===== config.mk =====
export PLATFORM = ihp-sg13g2
export DESIGN_NAME = vdp_vram_arb
export DESIGN_NICKNAME = d
export VERILOG_FILES = /design/src/rtl/vdp_vram_arb.sv
export SDC_FILE = /design/constraint.sdc
export NUM_CORES = 1
export LEC_CHECK = 0
export BUFFER_PORTS_ARGS = -buffer_cell sg13g2_buf_2
export CAP_MARGIN = 25
export CORE_MARGIN = 20
export CORE_UTILIZATION = 52
export DETAILED_ROUTE_END_ITERATION = 10
export PLACE_DENSITY = 0.89
export SETUP_SLACK_MARGIN = 0.1
export SYNTH_ARGS = -nofsm -noshare
export SYNTH_HDL_FRONTEND = slang
export SYNTH_SLANG_ARGS = --single-unit

===== constraint.sdc =====
create_clock -name clk40m -period 2.02 [get_ports clk40m]
set_input_delay 0.404 -clock clk40m [delete_from_list [all_inputs] [get_ports clk40m]]
set_output_delay 0.404 -clock clk40m [all_outputs]
set_load 0.005 [all_outputs]

===== src/rtl/vdp_vram_arb.sv =====
// Arbitrates NCH requesters onto one asynchronous 8-bit SRAM port (VDP video RAM).
// Latency: grant edge to ack pulse is WAIT+2 cycles; back-to-back grants every WAIT+3 cycles.
// Backpressure: no queuing; each requester holds req until its one-cycle ack pulse.
module vdp_vram_arb #(
    parameter int NCH  = 3,
    parameter int AW   = 14,
    parameter int WAIT = 1,
    parameter int RR   = 0
) (
    input  logic              clk40m,
    input  logic              rst,
    input  logic [NCH-1:0]    req,
    input  logic [NCH-1:0]    wr,
    input  logic [NCH*AW-1:0] addr,
    input  logic [NCH*8-1:0]  wdata,
    output logic [NCH-1:0]    ack,
    output logic [7:0]        rdata,
    output logic [AW-1:0]     sram_a,
    input  logic [7:0]        sram_din,
    output logic [7:0]        sram_dout,
    output logic              sram_doe,
    output logic              sram_oe_n,
    output logic              sram_we_n
);

    localparam int LGW = (NCH > 1) ? $clog2(NCH) : 1;
    localparam int CW  = (WAIT > 0) ? $clog2(WAIT + 1) : 1;

    typedef enum logic [1:0] {
        S_IDLE   = 2'd0,
        S_ACCESS = 2'd1,
        S_DONE   = 2'd2
    } state_t;

    state_t          state_q, state_d;
    logic [CW-1:0]   cnt_q, cnt_d;
    logic [LGW-1:0]  win_q, win_d;
    logic [LGW-1:0]  last_grant_q, last_grant_d;
    logic            wr_q, wr_d;
    logic [AW-1:0]   sram_a_q, sram_a_d;
    logic [7:0]      sram_dout_q, sram_dout_d;
    logic [7:0]      rdata_q, rdata_d;

    logic            any_req;
    logic [LGW-1:0]  grant_idx;
    logic [LGW-1:0]  lo_pick;
    logic [LGW-1:0]  hi_pick;
    logic            hi_found;
    logic            sel_wr;
    logic [AW-1:0]   sel_addr;
    logic [7:0]      sel_wdata;

    assign any_req = |req;

    // Winner selection: lowest requester overall, or (round-robin) the lowest
    // requester above the last grant, wrapping to the lowest overall.
    always_comb begin
        lo_pick   = '0;
        hi_pick   = '0;
        hi_found  = 1'b0;
        grant_idx = '0;
        for (int j = NCH - 1; j >= 0; j--) begin
            if (req[j]) begin
                lo_pick = LGW'(j);
            end
            if (req[j] && (LGW'(j) > last_grant_q)) begin
                hi_pick  = LGW'(j);
                hi_found = 1'b1;
            end
        end
        if (NCH == 1) begin
            grant_idx = '0;
        end else if ((RR != 0) && hi_found) begin
            grant_idx = hi_pick;
        end else begin
            grant_idx = lo_pick;
        end
    end

    // Pick the winning channel's request fields out of the packed buses.
    always_comb begin
        sel_wr    = 1'b0;
        sel_addr  = '0;
        sel_wdata = '0;
        for (int i = 0; i < NCH; i++) begin
            if (grant_idx == LGW'(i)) begin
                sel_wr    = wr[i];
                sel_addr  = addr[i*AW +: AW];
                sel_wdata = wdata[i*8 +: 8];
            end
        end
    end

    // State register and latched access parameters; reset abandons any access.
    always_ff @(posedge clk40m or posedge rst) begin
        if (rst) begin
            state_q      <= S_IDLE;
            cnt_q        <= '0;
            win_q        <= '0;
            last_grant_q <= LGW'(NCH - 1);
            wr_q         <= 1'b0;
            sram_a_q     <= '0;
            sram_dout_q  <= '0;
            rdata_q      <= '0;
        end else begin
            state_q      <= state_d;
            cnt_q        <= cnt_d;
            win_q        <= win_d;
            last_grant_q <= last_grant_d;
            wr_q         <= wr_d;
            sram_a_q     <= sram_a_d;
            sram_dout_q  <= sram_dout_d;
            rdata_q      <= rdata_d;
        end
    end

    // Next-state: grant in IDLE, count down WAIT+1 strobe cycles, one DONE cycle.
    always_comb begin
        state_d      = state_q;
        cnt_d        = cnt_q;
        win_d        = win_q;
        last_grant_d = last_grant_q;
        wr_d         = wr_q;
        sram_a_d     = sram_a_q;
        sram_dout_d  = sram_dout_q;
        rdata_d      = rdata_q;
        case (state_q)
            S_IDLE: begin
                if (any_req) begin
                    win_d        = grant_idx;
                    last_grant_d = grant_idx;
                    wr_d         = sel_wr;
                    sram_a_d     = sel_addr;
                    sram_dout_d  = sel_wdata;
                    cnt_d        = CW'(WAIT);
                    state_d      = S_ACCESS;
                end
            end
            S_ACCESS: begin
                if (cnt_q == '0) begin
                    state_d = S_DONE;
                    if (!wr_q) begin
                        rdata_d = sram_din;
                    end
                end else begin
                    cnt_d = cnt_q - 1'b1;
                end
            end
            S_DONE: begin
                state_d = S_IDLE;
            end
            default: begin
                state_d = S_IDLE;
            end
        endcase
    end

    // Ack pulse goes only to the latched winner, during DONE.
    always_comb begin
        ack = '0;
        for (int i = 0; i < NCH; i++) begin
            ack[i] = (state_q == S_DONE) && (win_q == LGW'(i));
        end
    end

    // SRAM strobes decoded from registered state only, so reset clears them
    // at once; the first write cycle is left as address setup before we_n.
    always_comb begin
        sram_oe_n = !((state_q == S_ACCESS) && !wr_q);
        sram_we_n = !((state_q == S_ACCESS) && wr_q && (cnt_q != CW'(WAIT)));
        sram_doe  = wr_q && (state_q != S_IDLE);
    end

    assign sram_a    = sram_a_q;
    assign sram_dout = sram_dout_q;
    assign rdata     = rdata_q;

endmodule


# Word level (Yosys, flattened, before mapping)
# Cells that the tools add are included.
# word_totals
latch_bits	0
elab_cells	56
in_bits	82
memories	0
output_inout_bits	36
mem_bits_ro	0
register_bits	36
mem_bits_rw	0
# classes
n_addsub	1
n_reduce_logical	20
n_eq_ne	8
mux	18
multipliers	0
div	0
bitwise	2
shifts	0
magnitude_cmp	0
# ops
cell	n
$mux W14	3
$mux W8	3
$mux W2	5
$logic_and A1 B1 Y1	7
$eq A2 B1 Y1 const B	3
$eq A2 B2 Y1 const B	3
$logic_not A2 Y1	3
$reduce_and A2 Y1	3
$mux W1	5
$ne A2 B2 Y1 const B	2
$pmux W2 S2	1
$reduce_bool A2 Y1	2
$logic_not A1 Y1	3
$reduce_and A3 Y1	1
$reduce_or A3 Y1	1
$not A1 Y1	2
$pmux W1 S2	1
$sub A1 B1 Y1 const B	1

# Longest topological paths before layout
# Gate-level depths: netlist of the first run.
# depth
depth_word	7
mapped_depth	7
mapped_depth_nobuf	4

# Worst setup path after synthesis of the first run
# Ideal clock, no wire load.
# synth_path
kind	in2reg
from	input req[1]
to	register sram_a_q[0] (netlist: sram_a[0])
t_required_ns	1.893
arrival_time_ns	0.946
cell_stages	7
path_slack_ns	0.948
setup_ns	0.127
path_buffers	3
path_cell_list	buf_8 nor3_2 nand2b_2 buf_8 buf_8 or2_1 o21ai_1
# synth_via
elab_chain_len	6
elab_cells_between_ends	10
cone_classes	eq/ne (2); mux (5); reduce/logical (3)
# synth_lines
element	line	source
from (decl)	12	input logic [NCH-1:0] req,
$mux W2 (2 in series)	63	if (req[j]) begin
$logic_not A2 Y1	86	if (grant_idx == LGW'(i)) begin
$mux W14 (3 in series)	86	
to (signal assigned)	111	sram_a_q <= sram_a_d;
to (decl)	40	logic [AW-1:0] sram_a_q, sram_a_d;
# Several ways; a longest one is shown, not always the timed one.
# A chain may end at the register's enable or synchronous reset.

# Final worst setup path of the first run
# layout_path
from	register state_q[1]
to	output sram_we_n
# layout_via
elab_chain_len	4
# layout_lines
element	line	source
from (decl)	35	state_t state_q, state_d;
from (signal assigned)	106	state_q <= state_d;
$eq A2 B1 Y1	170	sram_we_n = !((state_q == S_ACCESS) && wr_q && (cnt_q != CW'(WAIT)));
$logic_and A1 B1 Y1 (2 in series)	170	
$logic_not A1 Y1	170	
to (decl)	23	output logic sram_we_n
# No other way between the ends.

==> impl_metrics.toml, run 1 <==
[setup_path]
critPathMaxFanout = 5
critical-path-top-delay-family = "simple AND/OR/NAND/NOR gates"
start_kind = "register"
cp-startpoint = "state_q[1]$_DFFE_PP0P_"
r2r_start = "state_q[1]$_DFFE_PP0P_"
r2r_end = "sram_a[1]$_DFFE_PP0P_"
end_kind = "output port"
path_class = "reg2out"
reg2reg_depth = 6
crit_chain = "nand2b_2 > nor2_1 > nand2_1 > buf_2"
crit_slowest_cell = "dfrbpq_1"
slowest_delay_ns = 0.23
critPathRequiredTime_ns = 1.62
r2r_slack_ns = 0.88
path_buf_inv = 1
crit_arrival_ns = 0.88

[synthesis]
yosysTopAreaCellShare = 0.436
ys_ff_latch = 36
synth_compound_area_frac = 0.167
synth_comb_area_leader = "simple AND/OR/NAND/NOR gates"
syn-num-nets = 354
yosys.cell_types.count = 22
syn_avg_cell_area_um2 = 14.9
yosys.cell_count.top_type = "o21ai_1"
ys_warn_count = 1
synthXorXnorAreaFrac = 0
synth.area.top_cells = "dfrbpq_1 44%, o21ai_1 11%, or2_1 10%, nand2b_1 10%, a21oi_1 4.9%"
synth_cells = 272
synth_area_um2 = 4040
muxShareOfSynthArea = 0.0359
ys_seq_area_frac = 0.436
synth_flop_cell = "dfrbpq_1"
synth.largest_area_cell = "dfrbpq_1"
synthTopCellsByCount = "47 x o21ai_1, 46 x or2_1, 45 x nand2b_1"
synth_simple_gate_area_share = 0.293

[die]
dieArea_um2 = 16400
fp.dieH_um = 128
die_x_um = 128
initial_core_util = 0.554
core_area_um2 = 7300
n_tap_cell = 0
io_pins = 118
fp-row-count = 22

[power]
ir_worst_vdd_mv = 5.34
p_leak_nw = 162
power_density_nw_per_um2 = 551

[cts]
h-tree-depth = 3
cts_setup_buffers = 0
cts_resized = 0
clock_sinks = 36
tritoncts = "built"
clk_pin_slew_worst_paths_ns = 0.04
clk_latency_ns = 0.22
clk_path_buf_depth = 2
cts_made_buffers = 9
hold_buffers = 0
cts_root_buf = "buf_4"

[global_routing]
antenna_found_initial = 0
grt-ovfl-total = 0
track_usage = 0.0854
grt_max_degree = 9
first_global_vias = 2263
grt_pass1_wl_um = 15300

[routing]
first_iter_violations = 115
first_pass_iters = 4
drc = 0
vias = 2210
vias_per_cell = 5.35
wire_per_inst_um = 24.7
finalWirelength_um = 10200
antenna_left = 0

[timing]
setup_ws_ns = 0.733
worst_pin_slew_ns = 0.374
fmax_ghz = 0.777
hold_viol = 0
skew_ns = 0.00621
rsz0062_at_grt = "false"
slew_headroom = 0.851
setup_tns_ns = 0
fin_crit_ns = 1.29
drv_fanout = 0
post-route-period-util = 0.637
slew_violations = 0
setup_viol = 0

[placed_design]
placed_cell_area_um2 = 5070
place_ws_ns = 0.561
gp_congestion = 0.589
portBuffers = 117
hpwl_um = 8650

[min_path]
holdPathEnd = "sram_a[3]$_DFFE_PP0P_"
hp-class = "reg2reg"
min_delay_path_depth = 2
holdCritStartpoint = "sram_a[3]$_DFFE_PP0P_"

[finish]
fill_cells = 374
multi_input_area_um2 = 2010
layout-drive-gt1-share = 0.322
antenna_cells = 0
register_area_um2 = 1760
fin_nets = 493
final_area_um2 = 5220
syn_to_final_growth_pct = 29.2

[outcome]
status = "completed"

[run]
drv_cap = 0
-- cell usage in the layout (no fill, tap or decap) --
master / count
a21o_1: 2
a21oi_1: 22
a221oi_1: 1
a22oi_1: 1
buf_1: 29
buf_2: 117
buf_4: 9
dfrbpq_1: 36
inv_1: 9
mux2_1: 8
nand2_1: 25
nand2b_1: 45
nand2b_2: 3
nor2_1: 1
nor2_2: 1
nor2b_1: 3
nor2b_2: 1
nor3_1: 5
nor3_2: 2
o21ai_1: 47
or2_1: 46
-- power by group --
group | total (mW) | internal (mW) | switching, mW
registers | 1.59 | 1.47 | 0.128
clock network | 0.339 | 0.169 | 0.169
logic | 0.947 | 0.501 | 0.446
total | 2.88 | 2.14 | 0.744
-- flip-flops by register name, indices dropped and copies added (netlist names) --
register   count
rdata          8
state_q        2
sram_a        14
sram_dout      8
win_q          2
wr_q           1
cnt_q          1
-- how the worst max path moves through the flow --
stage / slack (ns) / cells after the start / to
6_report: 0.73 / 4 / sram_we_n
5_1_grt: 0.66 / 4 / sram_we_n
4_1_cts: 0.72 / 4 / sram_we_n
3_5_place_dp: 0.56 / 7 / sram_a[12]$_DFFE_PP0P_
3_3_place_gp: 0.62 / 7 / wr_q$_DFFE_PP0P_
2_1_floorplan: 0.78 / 1 / cnt_q$_DFFE_PP0P_
-- cell type report --
cell class / count / share of cell area
flip-flops and latches: 36 / 0.338
multi-input cells: 213 / 0.385
repair buffers: 146 / 0.243
clock buffers: 9 / 0.0250
clock inverters: 4 / 0.00417
inverters: 5 / 0.00521
-- metal layers --
layer	track usage	wire length, um	vias to the layer above
Metal1	-	-	1206
Metal2	0.214	5320	972
Metal3	0.137	4730	32
Metal5	0	0	-
Metal4	0	159	0
-- cell families after synthesis --
group | after synthesis
AND/OR/NAND/NOR | 132
AO/OA/AOI/OAI | 73
flip-flops | 36
buffers and inverters | 23
multiplexers | 8
-- worst min-delay path, stage by stage (launching register included) --
cell      delay [ns]
dfrbpq_1        0.18
nand2_1         0.03
o21ai_1         0.04
-- stage by stage --
step                power (mW)   util  hold slack [ns]  instances
floorplan                 2.18      -            0.267        272
global placement          2.52  0.694            0.271        400
CTS                       2.90  0.715            0.287        413
finish                    2.88  0.715            0.284        413
detailed placement        2.56  0.694            0.274        400
global route              3.06  0.715            0.299        413
Note: power is estimated with default switching activity, not from simulation.
==> run 2, diff against run 1 <==
- CORE_UTILIZATION: 52 -> 44
- PLACE_DENSITY: 0.89 -> 0.8
- clock period: 2.02 -> 1.1 ns (I/O delays scaled with it)
==> run 2 against run 1 <==
Final cell count grew 2.7%. Global-route usage decreased by 0.76 points. Setup slack got worse by 0.62 ns. Highest routed layer unchanged.
==> impl_metrics.toml, run 2 (synthesis results as in run 1) <==
[die]
dieArea_um2 = 18500
fp.dieH_um = 136
io_pins = 118
initial_core_util = 0.467
die_x_um = 136
fp-row-count = 24
core_area_um2 = 8670
n_tap_cell = 0

[cts]
cts_made_buffers = 9
clk_latency_ns = 0.22
tritoncts = "built"
clk_pin_slew_worst_paths_ns = 0.04
cts_root_buf = "buf_4"
clk_path_buf_depth = 2
clock_sinks = 36
h-tree-depth = 3
hold_buffers = 0

[finish]
layout-drive-gt1-share = 0.361
final_cell_mix = "125 x buf_2, 47 x o21ai_1, 46 x or2_1"
fill_cells = 494
layout_commonest_cell = "buf_2"
antenna_cells = 0
layoutNonFillerInstCount = 424
syn_to_final_growth_pct = 34.0
final_area_um2 = 5420
fin_nets = 504
largest_register_ffs = 14

[placed_design]
gp_congestion = 0.565
portBuffers = 117
placed_cell_area_um2 = 5200
hpwl_um = 8940
place_inst = 409

[power]
ir_worst_vdd_mv = 8.44
p_total_mw = 5.54
p_leak_nw = 234
power_density_nw_per_um2 = 1020

[setup_path]
slowest_delay_ns = 0.21
critical-path-top-delay-family = "simple AND/OR/NAND/NOR gates"
crit_chain = "nand2b_2 > nor2_2 > nand2_1 > buf_2"
crit_slowest_cell = "dfrbpq_2"
crit_arrival_ns = 0.77
path_buf_inv = 1
critPathRequiredTime_ns = 0.88
end_kind = "output port"
start_kind = "register"
critPathMaxFanout = 5
path_class = "reg2out"

[timing]
slew_headroom = 0.902
slew_violations = 0
fmax_ghz = 1.01
worst_pin_slew_ns = 0.245
post-route-period-util = 0.898
setup_tns_ns = 0
skew_ns = 0.00576
drv_fanout = 0
rsz0062_at_grt = "true"
hold_viol = 0
fin_crit_ns = 0.988
setup_viol = 0

[outcome]
status = "completed"

[global_routing]
first_global_vias = 2369
grt-ovfl-total = 0
grt_max_degree = 9
antenna_found_initial = 0
track_usage = 0.0779
grt_pass1_wl_um = 15600

[min_path]
hp-class = "in2reg"

[routing]
antenna_left = 0
wire_per_inst_um = 25.1
vias_per_cell = 5.40
first_iter_violations = 63
first_pass_iters = 4
wl_metal3_um = 4920
finalWirelength_um = 10700
metal4_length_um = 242
drc = 0
wl_metal2_um = 5490
vias = 2288

[run]
drv_cap = 0
run 2: cell types whose count changed in the layout (fill, tap and decap cells not counted), sizes merged:
cell	before	now
buf	155	166
run 2: report_power, final:
group	total, mW	switching [mW]	internal (mW)
Clock	0.614	0.304	0.310
Combinational	1.98	0.869	1.11
Sequential	2.95	0.248	2.70
run 2: what timing repair did:
action                     4_1_cts  5_1_grt
setup buffers                    1        1
resized for setup                3        7
setup endpoints to repair        4       14
run 2: stage by stage:
| stage | setup WS [ns] | utilization | hold slack [ns] |
|---|---|---|---|
| after floorplan | 0.193 | - | 0.267 |
| after global placement | 0.0304 | 0.600 | 0.270 |
| after detailed placement | 0.0184 | 0.600 | 0.277 |
| after CTS | 0.115 | 0.620 | 0.193 |
| after global routing | 0.0599 | 0.625 | 0.180 |
| final | 0.112 | 0.625 | 0.199 |
run 2: path summary, 6_finish.rpt:
path / end / cells past startpoint / slack [ns] / startpoint
worst max-delay path: sram_we_n / 4 / 0.11 / state_q[1]$_DFFE_PP0P_
worst min-delay path: rdata[7]$_DFFE_PP0P_ / 2 / 0.20 / sram_din[7]
worst max register to register: rdata[2]$_DFFE_PP0P_ / 5 / 0.15 / state_q[1]$_DFFE_PP0P_
worst min register to register: sram_dout[1]$_DFFE_PP0P_ / 2 / 0.28 / sram_dout[1]$_DFFE_PP0P_
max in group asynchronous: sram_a[12]$_DFFE_PP0P_ / 3 / 0.51 / rst
min in group asynchronous: state_q[1]$_DFFE_PP0P_ / 2 / 0.27 / rst
run 2: metal layers:
metal,share of wire,track usage
Metal2,0.52,0.188
Metal5,0,0
Metal3,0.46,0.130
Metal4,0.023,0
run 2: layout make-up:
class | instances | area (um2) | area share
Clock inverter | 4 | 21.8 | 0.00402
Sequential cell | 36 | 1770 | 0.326
Inverter | 5 | 29.0 | 0.00536
Clock buffer | 9 | 131 | 0.0241
Timing Repair Buffer | 157 | 1430 | 0.264
Multi-Input combinational cell | 213 | 2040 | 0.376
==> run 3, diff against run 2 <==
- RECOVER_POWER: not set -> 50
==> run 3 against run 2 <==
Wire length shrank 0.21%. Setup slack lost 0.013 ns. Register-to-register slack lost 0.03 ns. Final cell count is the same. Sequential share of layout area grew 0.21 points. Clock skew is essentially flat. Design area shrank 0.64%. First-iteration DRC count grew 25%. Largest power group unchanged. Highest routed layer unchanged. Critical path depth is the same. Flip-flop and latch count is the same.
==> impl_metrics.toml, run 3 (synthesis results as in run 1) <==
[timing]
drv_fanout = 0
rsz0062_at_grt = "true"
setup_viol = 0
fin_crit_ns = 1.00
slew_violations = 0
fmax_ghz = 0.999
setup_tns_ns = 0
skew_ns = 0.00527
post-route-period-util = 0.910
slew_headroom = 0.902
hold_viol = 0
setup_ws_ns = 0.0993
worst_pin_slew_ns = 0.245

[setup_path]
r2r_end = "rdata[2]$_DFFE_PP0P_"
slowest_delay_ns = 0.21
crit_arrival_ns = 0.78
crit_slowest_cell = "dfrbpq_2"
reg2reg_depth = 5
critPathMaxFanout = 5
end_kind = "output port"
critPathRequiredTime_ns = 0.88
path_class = "reg2out"
cp-startpoint = "state_q[1]$_DFFE_PP0P_"
r2r_start = "state_q[1]$_DFFE_PP0P_"
r2r_slack_ns = 0.12
start_kind = "register"
crit_chain = "nand2b_1 > nor2_2 > nand2_1 > buf_2"

[global_routing]
grt-ovfl-total = 0
first_global_vias = 2369
track_usage = 0.0779
antenna_found_initial = 0
grt_pass1_wl_um = 15600
grt_max_degree = 9

[routing]
finalWirelength_um = 10600
first_iter_violations = 79
drc = 0
antenna_left = 0
vias = 2310
wire_per_inst_um = 25.1
first_pass_iters = 4
vias_per_cell = 5.45

[power]
p_total_mw = 5.48
p_sw_frac = 0.259
power_density_nw_per_um2 = 1020
seq_power_share = 0.537
ir_worst_vdd_mv = 7.48
p_comb_frac = 0.351
switching_power_mw = 1.42
p_leak_nw = 233
power_frac_clock = 0.112
p_int_mw = 4.06

[placed_design]
placed_cell_area_um2 = 5200
gp_congestion = 0.565
place_ws_ns = 0.0184
hpwl_um = 8940
portBuffers = 117

[die]
die_x_um = 136
n_tap_cell = 0
core_area_um2 = 8670
initial_core_util = 0.467
dieArea_um2 = 18500
fp.dieH_um = 136
io_pins = 118
fp-row-count = 24

[min_path]
min_delay_path_depth = 2
holdPathEnd = "rdata[7]$_DFFE_PP0P_"
hp-class = "in2reg"
holdCritStartpoint = "sram_din[7]"

[finish]
final_area_um2 = 5390
antenna_cells = 0
layout_commonest_cell = "buf_2"
final_cell_mix = "110 x buf_2, 47 x o21ai_1, 46 x or2_1"
layout-drive-gt1-share = 0.321
fin_nets = 504
syn_to_final_growth_pct = 33.2
largest_register_ffs = 14

[cts]
clk_latency_ns = 0.22
tritoncts = "built"
hold_buffers = 0
h-tree-depth = 3
clk_path_buf_depth = 2
clk_pin_slew_worst_paths_ns = 0.04
cts_root_buf = "buf_4"
clock_sinks = 36
cts_made_buffers = 9

[run]
drv_cap = 0

[outcome]
status = "completed"
run 3: final cells by class:
type	count	area, um2
Multi-Input combinational cell	213	2030
Fill cell	503	3280
Clock inverter	4	21.8
Clock buffer	9	131
Inverter	5	27.2
Timing Repair Buffer	157	1400
Sequential cell	36	1770
run 3: critical path, delay by kind of cell, from the launching register on:
| family | cells | cell delay [ns] |
|---|---|---|
| buffers and inverters | 1 | 0.09 |
| and+or+nand+nor | 3 | 0.26 |
| DFF | 1 | 0.21 |
run 3: per-stage QoR:
stage / hold slack (ns) / instances / utilization
finish: 0.198 / 424 / 0.621
global route: 0.180 / 424 / 0.621
CTS: 0.193 / 423 / 0.620
detailed placement: 0.277 / 409 / 0.600
global placement: 0.270 / 409 / 0.600
floorplan: 0.267 / 272 / -
run 3: how the worst max path moves through the flow:
stage / end / slack, ns
final: sram_we_n / 0.1
after global routing: sram_we_n / 0.04
after CTS: rdata[5]$_DFFE_PP0P_ / 0.12
after detailed placement: sram_a[2]$_DFFE_PP0P_ / 0.02
after global placement: sram_a[0]$_DFFE_PP0P_ / 0.03
after floorplan: rdata[0]$_DFFE_PP0P_ / 0.19
run 3: routing by layer:
layer	wire, um	track usage
Metal2	5520	0.188
Metal3	4910	0.130
Metal4	207	0
Metal5	0	0
run 3: repair_timing:
item                       in CTS  in global routing
gates cloned                    0                  0
resized for setup               3                  7
setup buffers                   1                  1
setup endpoints to repair       4                 14
pin swaps                       0                  0
run 3: power by group through the flow:
stage	clock network, mW	logic [mW]	registers (mW)
CTS	0.629	1.95	2.95
detailed placement	0	1.92	2.96
global placement	0	1.88	2.94
finish	0.614	1.92	2.94
floorplan	0	1.08	2.92
global route	0.676	2.13	3.00
